**src/rtl/partida_pkg.sv**
```systemverilog
// Shared types and constants for the game-level sequencer.
package partida_pkg;

    typedef enum logic [2:0] {
        OCIOSO     = 3'd0,
        RODANDO    = 3'd1,
        PAUSADO    = 3'd2,
        VIOLACAO   = 3'd3,
        FIM_QUARTO = 3'd4,
        FIM_JOGO   = 3'd5
    } estado_t;

    localparam logic [4:0] SC_24 = 5'd24;
    localparam logic [4:0] SC_14 = 5'd14;

    localparam int unsigned MIN_W = 4;
    localparam int unsigned SEG_W = 6;
    localparam int unsigned QRT_W = 3;
    localparam int unsigned BUZ_W = 3;
    localparam int unsigned TOT_W = 10;

    // Remaining period time in seconds.
    function automatic logic [TOT_W-1:0] total_seg(input logic [MIN_W-1:0] m,
                                                   input logic [SEG_W-1:0] s);
        return TOT_W'(m) * TOT_W'(60) + TOT_W'(s);
    endfunction

endpackage

```
**src/rtl/controle_partida_contador_jogo.sv**
```systemverilog
// Period clock: mm:ss down counter with load, enable, tick and zero/last-second flags.
module contador_jogo
    import partida_pkg::*;
#(
    parameter int unsigned MIN_QUARTO = 10
) (
    input  logic             clock_in,
    input  logic             reset,
    input  logic             carregar,
    input  logic             habilitar,
    input  logic             tick,
    output logic [MIN_W-1:0] minutos,
    output logic [SEG_W-1:0] segundos,
    output logic             zero_c,
    output logic             ultimo_c
);

    assign zero_c   = (minutos == '0) && (segundos == '0);
    assign ultimo_c = (minutos == '0) && (segundos == SEG_W'(1));

    always_ff @(posedge clock_in) begin
        if (reset || carregar) begin
            minutos  <= MIN_W'(MIN_QUARTO);
            segundos <= '0;
        end else if (habilitar && tick && !zero_c) begin
            if (segundos == '0) begin
                minutos  <= minutos - MIN_W'(1);
                segundos <= SEG_W'(59);
            end else begin
                segundos <= segundos - SEG_W'(1);
            end
        end
    end

endmodule

```
**src/rtl/controle_partida.sv**
```systemverilog
// Game sequencer: period clock, quarter count, shot-clock control and shared buzzer.
// Optional SC_DESLIGA_EN: suppress shot-clock reloads when less period time remains.
module controle_partida
    import partida_pkg::*;
#(
    parameter int unsigned MIN_QUARTO  = 10,
    parameter int unsigned NUM_QUARTOS = 4,
    parameter int unsigned BUZZ_TICKS  = 3
) (
    input  logic             clock_in,
    input  logic             reset,
    input  logic             tick,
    input  logic             btn_iniciar,
    input  logic             btn_pausar,
    input  logic             evt_posse,
    input  logic             evt_rebote,
    input  logic             sc_zero,
    output logic             sc_carga24,
    output logic             sc_carga14,
    output logic             sc_rodar,
    output logic [MIN_W-1:0] minutos,
    output logic [SEG_W-1:0] segundos,
    output logic [QRT_W-1:0] quarto,
    output logic [2:0]       estado,
    output logic             buzzer
);

    estado_t          state, state_next;
    logic             carga24_c, carga14_c, carregar_c, buzina_c, desliga_c;
    logic             inicia_c, fim_c, zero_c, ultimo_c, recarga_pend_c;
    logic             desligado;
    logic [BUZ_W-1:0] buz_cnt, buz_next;

    contador_jogo #(.MIN_QUARTO(MIN_QUARTO)) u_contador (
        .clock_in  (clock_in),
        .reset     (reset),
        .carregar  (carregar_c),
        .habilitar (state == RODANDO),
        .tick      (tick),
        .minutos   (minutos),
        .segundos  (segundos),
        .zero_c    (zero_c),
        .ultimo_c  (ultimo_c)
    );

    assign estado   = state;
    assign inicia_c = btn_iniciar && !btn_pausar;
    assign fim_c    = zero_c || (tick && ultimo_c);
    // sc_zero is stale until a just-issued reload reaches the shot clock.
    assign recarga_pend_c = sc_carga24 || sc_carga14;

`ifdef SC_DESLIGA_EN
    logic [TOT_W-1:0] restante_c;
    assign restante_c = total_seg(minutos, segundos);
`endif

    always_ff @(posedge clock_in) begin
        if (reset) state <= OCIOSO;
        else       state <= state_next;
    end

    always_comb begin
        state_next = state;
        carga24_c  = 1'b0;
        carga14_c  = 1'b0;
        carregar_c = 1'b0;
        buzina_c   = 1'b0;
        desliga_c  = 1'b0;
        case (state)
            OCIOSO: begin
                if (inicia_c) begin
                    state_next = RODANDO;
                    carga24_c  = 1'b1;
                end
            end
            RODANDO: begin
                if (fim_c) begin
                    state_next = (quarto == QRT_W'(NUM_QUARTOS)) ? FIM_JOGO : FIM_QUARTO;
                    buzina_c   = 1'b1;
                end else if (sc_zero && !recarga_pend_c && !desligado) begin
                    state_next = VIOLACAO;
                    buzina_c   = 1'b1;
                end else if (btn_pausar) begin
                    state_next = PAUSADO;
                end
                if (evt_posse)       carga24_c = 1'b1;
                else if (evt_rebote) carga14_c = 1'b1;
            end
            PAUSADO: begin
                if (inicia_c) state_next = RODANDO;
                if (evt_posse)       carga24_c = 1'b1;
                else if (evt_rebote) carga14_c = 1'b1;
            end
            VIOLACAO: begin
                if (evt_posse) begin
                    state_next = PAUSADO;
                    carga24_c  = 1'b1;
                end
            end
            FIM_QUARTO: begin
                if (inicia_c) begin
                    state_next = PAUSADO;
                    carga24_c  = 1'b1;
                    carregar_c = 1'b1;
                end
            end
            FIM_JOGO: begin
                state_next = FIM_JOGO;
            end
            default: state_next = OCIOSO;
        endcase
`ifdef SC_DESLIGA_EN
        // A new quarter reloads against a fresh period, so it is never suppressed.
        if (!carregar_c) begin
            if (carga24_c && (restante_c < TOT_W'(SC_24))) begin
                carga24_c = 1'b0;
                desliga_c = 1'b1;
            end
            if (carga14_c && (restante_c < TOT_W'(SC_14))) begin
                carga14_c = 1'b0;
                desliga_c = 1'b1;
            end
        end
`endif
    end

    always_comb begin
        buz_next = buz_cnt;
        if (buzina_c)                     buz_next = BUZ_W'(BUZZ_TICKS);
        else if (tick && buz_cnt != '0)   buz_next = buz_cnt - BUZ_W'(1);
    end

    always_ff @(posedge clock_in) begin
        if (reset) begin
            quarto     <= QRT_W'(1);
            buz_cnt    <= '0;
            buzzer     <= 1'b0;
            sc_rodar   <= 1'b0;
            sc_carga24 <= 1'b0;
            sc_carga14 <= 1'b0;
            desligado  <= 1'b0;
        end else begin
            buz_cnt    <= buz_next;
            buzzer     <= (buz_next != '0);
            sc_rodar   <= (state == RODANDO) && !desligado;
            sc_carga24 <= carga24_c;
            sc_carga14 <= carga14_c;
            if (carregar_c) begin
                quarto    <= quarto + QRT_W'(1);
                desligado <= 1'b0;
            end else if (desliga_c) begin
                desligado <= 1'b1;
            end
        end
    end

endmodule

```
**config.mk**
```make
export PLATFORM = ihp-sg13g2
export DESIGN_NAME = controle_partida
export DESIGN_NICKNAME = d
export VERILOG_FILES = /design/src/rtl/partida_pkg.sv /design/src/rtl/controle_partida_contador_jogo.sv /design/src/rtl/controle_partida.sv
export SDC_FILE = /design/constraint.sdc
export NUM_CORES = 1
export LEC_CHECK = 0
export ABC_CLOCK_PERIOD_IN_PS = 2200
export CORE_AREA = 35 35 98 101
export CTS_BUF_LIST = sg13g2_buf_16
export DETAILED_ROUTE_END_ITERATION = 10
export DIE_AREA = 0 0 133 136
export DONT_BUFFER_PORTS = 1
export HOLD_SLACK_MARGIN = 0.1
export PLACE_DENSITY_LB_ADDON = 0.1
export SYNTH_ARGS = -nofsm -noshare
export SYNTH_HDL_FRONTEND = slang
export SYNTH_SLANG_ARGS = --single-unit
```
**constraint.sdc**
```tcl
create_clock -name clock_in -period 2.2 [get_ports clock_in]
set_clock_uncertainty 0.15 [all_clocks]
set_input_delay 0.11 -clock clock_in [delete_from_list [all_inputs] [get_ports clock_in]]
set_output_delay 0.11 -clock clock_in [all_outputs]
set_load 0.005 [all_outputs]
```
## Word-level counts from Yosys, hierarchy flattened

Cells that the tools add are included.

- Memories: 0
- Memory bits (writable): 0
- Word-level logic and storage cells: 70
- Latch bits: 0
- ROM bits: 0
- Output and inout bits: 20
- Input port bits: 8
- Bits in registers: 23

- Order comparisons: 0
- Multiply operators: 0
- Reduce and logical (&&, ||, !) cells: 26
- Divide/modulo/power cells: 0
- Bitwise gates (word level): 1
- Equal/unequal tests: 11
- Shift-type cells: 0
- $add $sub $neg: 4
- Mux-type cells: 19

Operator list:

| operator | count |
|---|---|
| $mux 3 | 8 |
| $pmux 3 s5 | 1 |
| $eq 3x3->1 const B | 3 |
| $logic_and 1x1->1 | 8 |
| $mux 1 | 8 |
| $eq 3x2->1 const B | 2 |
| $eq 6x1->1 const B | 1 |
| $logic_not 6->1 | 1 |
| $mux 6 | 1 |
| $reduce_bool 3->1 | 2 |
| $reduce_or 2->1 | 3 |
| $reduce_or 3->1 | 2 |
| $sub 6x1->6 const B | 1 |
| $logic_not 4->1 | 1 |
| $ne 2x2->1 const B | 2 |
| $ne 4x4->1 const B | 1 |
| $reduce_and 4->1 | 1 |
| $sub 4x1->4 const B | 1 |
| $add 3x1->3 const B | 1 |
| $eq 3x1->1 const B | 1 |
| $logic_not 1->1 | 3 |
| $logic_not 3->1 | 1 |
| $logic_or 1x1->1 | 3 |
| $sub 3x1->3 const B | 1 |
| 4 further kinds | 4 |

## Longest topological paths before layout

- Depth in word-level cells: 8
- Mapped depth: 5
- Depth with buffers taken out: 4

## Hierarchy

Synthesis repeated with hierarchy kept, for this count alone.

- Cells, all modules: 147
- Area total of the unflattened synthesis: 2,402.2 µm²

Modules (own cells, without submodules):

| module | instances | cells each | area an instance (µm²) |
|---|---|---|---|
| controle_partida | 1 | 85 | 1,391.6 |
| contador_jogo | 1 | 62 | 1,010.6 |

## Least setup slack after synthesis

Ideal clock, no wire load.

- Path type: register -> register
- Start point: register state[1], in the netlist estado[1]
- End point: register u_contador.segundos[4]
- Data arrival time: 0.967 ns
- Slack: 0.961 ns
- Cell stages (with the launch flop): 6
- Path buffers: 1
- Library setup time: 0.122 ns
- Period minus slack after synthesis: 1.239 ns
- Cell sequence: dfrbpq_1 -> nand2b_2 -> or4_1 -> buf_4 -> nor4_2 -> mux2_1

- Longest elaborated chain between the ends: 3

RTL lines:

| what | RTL line | text |
|---|---|---|
| start, declared | controle_partida.sv:28 | `estado_t state, state_next;` |
| start signal, assigned | controle_partida.sv:59 | `else state <= state_next;` |
| $eq 3x3->1 / $eq 3x1->1 (equally long branches) | controle_partida.sv:69, controle_partida.sv:38 |  |
| $mux 1 / $logic_and 1x1->1 (equally long branches) | controle_partida.sv:69, controle_partida_contador_jogo.sv:25 |  |
| $logic_or 1x1->1 / $logic_and 1x1->1 (equally long branches) | controle_partida_contador_jogo.sv:22, controle_partida_contador_jogo.sv:25 |  |
| end signal, assigned | controle_partida_contador_jogo.sv:30 | `segundos <= segundos - SEG_W'(1);` |
| end, declared | controle_partida_contador_jogo.sv:13 | `output logic [SEG_W-1:0] segundos,` |

Several ways; a longest one is shown, not always the timed one.
A chain may end at the register's enable or synchronous reset.

## Final worst setup path

- Start point: register u_contador.segundos[3]
- End point: register buzzer

- Longest elaborated chain between the ends: 8

RTL lines:

| what | RTL line | text |
|---|---|---|
| $eq 6x1->1 | controle_partida_contador_jogo.sv:19 | `assign ultimo_c = (minutos == '0) && (segundos == SEG_W'(1));` |
| $logic_and 1x1->1 | controle_partida_contador_jogo.sv:19 |  |
| $logic_and 1x1->1 | controle_partida.sv:48 | `assign fim_c = zero_c \|\| (tick && ultimo_c);` |
| $logic_or 1x1->1 * | controle_partida.sv:48 |  |
| $mux 1 * | controle_partida.sv:77 | `if (fim_c) begin` |
| $mux 1 * | controle_partida.sv:69 | `case (state)` |
| $mux 3 * | controle_partida.sv:129 | `if (buzina_c) buz_next = BUZ_W'(BUZZ_TICKS);` |
| $reduce_bool 3->1 * | controle_partida.sv:144 | `buzzer <= (buz_next != '0);` |
| end signal, assigned | controle_partida.sv:144 |  |
| end, declared | controle_partida.sv:25 | `output logic buzzer` |

Every way passes the cells marked *; elsewhere a longest branch is shown, timed or not.

==> implementation parameters <==
Parameter                              Value

Outcome
  Run status    finished clean

Yosys
  Ranking of synthesized cells by area    sg13g2_dfrbpq_1, sg13g2_a21oi_1, sg13g2_nor2_1
  Portion of synthesized cell area occupied by the leading cell type    0.481
  Syn Std Cell Area    around 2300 um2
  Seq/Total Area, Yosys    0.481
  Post-synthesis register bit count    23
  Cell type with the highest aggregate area in the netlist    sg13g2_dfrbpq_1
  Yosys cell types    32
  Total of warnings raised by yosys    1
  Syn Inst Count    roughly 150
  Synth Area per Inst    around 16 um2

Global route
  Largest net degree at the start of global routing    12
  Global-route wire length before repair    just over 7000 um
  Global-route total usage across every layer    0.0362
  Antenna violations before repair    0
  Congestion Overflow GR    0
  Vias in the first global route    ~1100

Timing
  Worst rel slew slack    0.871
  Fmax    just under 0.6 GHz
  Hold Fails Final Rpt    0
  Transition at the pin with the smallest max-transition slack    about 0.32 ns
  Sum of negative setup slack    0 ns
  Number of max-fanout violations in the final report    0
  Slew Viols, Final    0
  Setup violations, final    0
  Share of the cycle needed by the critical path after routing    0.776
  Setup repair after global routing missed its margin    no
  Shortest period the worst path allows    1.71 ns

Critical path
  Terminus of the critical flop-to-flop path    buzzer
  Start point of the critical path    u_contador.segundos[3]
  Largest delay share family, worst path    simple AND/OR/NAND/NOR gates
  Number of buffers and inverters on the critical path    1
  Crit-path max cell delay    between 0.3 and 0.4 ns
  Worst Setup End Kind    register
  Arrival time at the worst endpoint    between 1.5 and 2 ns
  Capture point of the critical path    buzzer
  Launch point of the worst reg-to-reg path    u_contador.segundos[3]
  Worst-case reg-to-reg path depth    5
  Startpoint class of the critical path    register
  Slack of the worst reg-to-reg path    between 0.4 and 0.5 ns
  Standard cell with the maximum stage delay on the critical path    sg13g2_dlygate4sd3_1
  Critical Path Stages    5
  Setup Crit Path Kind    register to register
  Largest fanout on the critical path    6
  Crit path cell chain    nor4_2 -> and4_2 -> o21ai_1 -> a21oi_1 -> dlygate4sd3_1
  Crit path required time    between 2 and 2.5 ns

Die
  Number of well-tap cells placed    0
  Count of pins on the block boundary    28
  Core area    approximately 3800 um2
  Die outline width    about 130 um
  Chip Height    136 um
  Site row count    16
  Overall die area    approximately 18000 um2
  Starting density of the core    0.616

Finish
  Antenna fix cells    0
  Synth-to-Final Area Change    23.3%
  Share of cells above drive strength 1    0.0707
  Net count of the finished layout    slightly below 200
  Leading cell types in the layout, fill and taps excluded    sg13g2_dfrbpq_1, sg13g2_tiehi, sg13g2_nor2_1, sg13g2_inv_1, sg13g2_a21oi_1

Clock network
  CTS Buf Count    5
  Clock Root Buffer    sg13g2_buf_16
  Clock Pin Slew Worst Setup and Hold Paths    approximately 0.02 ns
  TritonCTS clock tree    built
  Setup repair bufs after CTS    0
  H-tree depth    2
  Number of instances resized during post-cts repair    0
  Maximum clock path buffer count    2
  Clock insertion delay at the later pin of the skew report    ~0.13 ns
  Hold_buf cts    10
  Clk sinks    23

Power
  Total Power Consumption    around 1.1 mW
  Leak    roughly 75 nW
  Power density over the cells    between 300 and 400 nW/um2
  Largest voltage drop on the vdd net    roughly 2800 uV

Flow run
  # Max-Cap Violations    0

Route
  Sum of routed wire length over all layers    around 4600 um
  Initial DRC count    64
  Detail-routed net length per standard cell    around 25 um
  Via density    roughly 6
  ANT nets after route    0
  # DRC    0
  Iteration count of the initial detailed-routing pass    4
  Total via count in the routed design    about 1100

Place
  Post-DP HPWL    between 3000 and 4000 um
  Final weighted congestion in routability-driven placement    about 0.48
  Number of port buffers    0

Min path
  Class of the worst hold path    input pin to register
## cells in the mapped netlist
library cell,instances
sg13g2_or4_1,2
sg13g2_tiehi,1
sg13g2_buf_2,1
sg13g2_nor4_1,2
sg13g2_o21ai_1,7
sg13g2_and3_1,1
sg13g2_dfrbpq_1,23
sg13g2_xnor2_1,2
sg13g2_and4_1,1
sg13g2_nand2b_2,1
sg13g2_nor2_1,16
sg13g2_and4_2,1
sg13g2_nand2b_1,5
sg13g2_inv_1,14
sg13g2_a221oi_1,1
sg13g2_a22oi_1,2
sg13g2_nand3_1,4
sg13g2_nor3_1,6
sg13g2_nand3b_1,2
sg13g2_nor2b_1,6
sg13g2_or4_2,1
sg13g2_mux2_1,5
sg13g2_buf_1,2
sg13g2_and2_1,2
sg13g2_a21o_1,4
sg13g2_or2_1,5
sg13g2_buf_4,1
sg13g2_nand4_1,3
sg13g2_or3_2,1
sg13g2_nand2_1,7
sg13g2_nor4_2,4
sg13g2_a21oi_1,13
## area by class of cell
class / instances / area, um2
inverter: 14 / 76.2
clock buffer: 5 / 227
clock inverter: 1 / 5.44
sequential: 23 / 1130
tie: 23 / 167
timing repair buffer: 14 / 192
fill: 168 / 914
multi-input combinational: 104 / 1090
## power by group
group          total [mW]  internal (mW)  switching, mW
Clock               0.457          0.332          0.125
Combinational      0.0718         0.0346         0.0372
Sequential          0.590          0.578         0.0118
## kinds of logic after synthesis
group	after synthesis	synth area share
multiplexers	5	0.0387
XOR/XNOR	2	0.0124
AND/OR/NAND/NOR	70	0.301
buffers and inverters	18	0.0488
flip-flops	23	0.481
AO/OA/AOI/OAI	27	0.115
other	1	0.00310
## flip-flops by register name, indices dropped and copies added (netlist names)
| register | count |
|---|---|
| sc_carga14 | 1 |
| u_contador.minutos | 4 |
| u_contador.segundos | 6 |
| buz_cnt | 3 |
| buzzer | 1 |
| estado | 3 |
| sc_rodar | 1 |
| sc_carga24 | 1 |
| quarto | 3 |
## worst min path at each step
stage | cells past startpoint | slack (ns) | endpoint | from
4_1_cts | 4 | 0.12 | estado[0] | evt_posse
6_report | 4 | 0.13 | estado[1] | btn_pausar
5_1_grt | 4 | 0.13 | estado[1] | btn_pausar
3_5_place_dp | 1 | 0.02 | buzzer | reset
3_3_place_gp | 1 | 0.02 | buz_cnt[0] | reset
2_1_floorplan | 2 | 0.05 | sc_carga14 | evt_rebote
## worst reg2reg max path: stages (launching register included)
cell                  delay (ns)
sg13g2_dfrbpq_1             0.24
sg13g2_nor4_2               0.30
sg13g2_and4_2               0.30
sg13g2_o21ai_1              0.15
sg13g2_a21oi_1              0.09
sg13g2_dlygate4sd3_1        0.37
## through the flow
stage                     setup slack (ns)  cells  hold WS [ns]  instance area (um2)  utilization
after floorplan                      0.961    168        0.0544                 2500            -
after global placement               0.758    167        0.0204                 2490        0.654
after detailed placement             0.714    167        0.0249                 2490        0.654
after CTS                            0.489    183         0.116                 2880        0.758
after global routing                 0.395    184         0.134                 2890        0.760
final                                0.492    184         0.130                 2890        0.760
## per-layer routing
| metal | GRT usage | routed length (um) | up-vias |
|---|---|---|---|
| Metal3 | 0.0549 | 1920 | 26 |
| Metal4 | 0.000507 | 86 | 0 |
| Metal5 | 0 | 0 | - |
| Metal2 | 0.0941 | 2630 | 505 |
| Metal1 | - | - | 575 |
No activity file was read; power rests on OpenSTA's default activity.
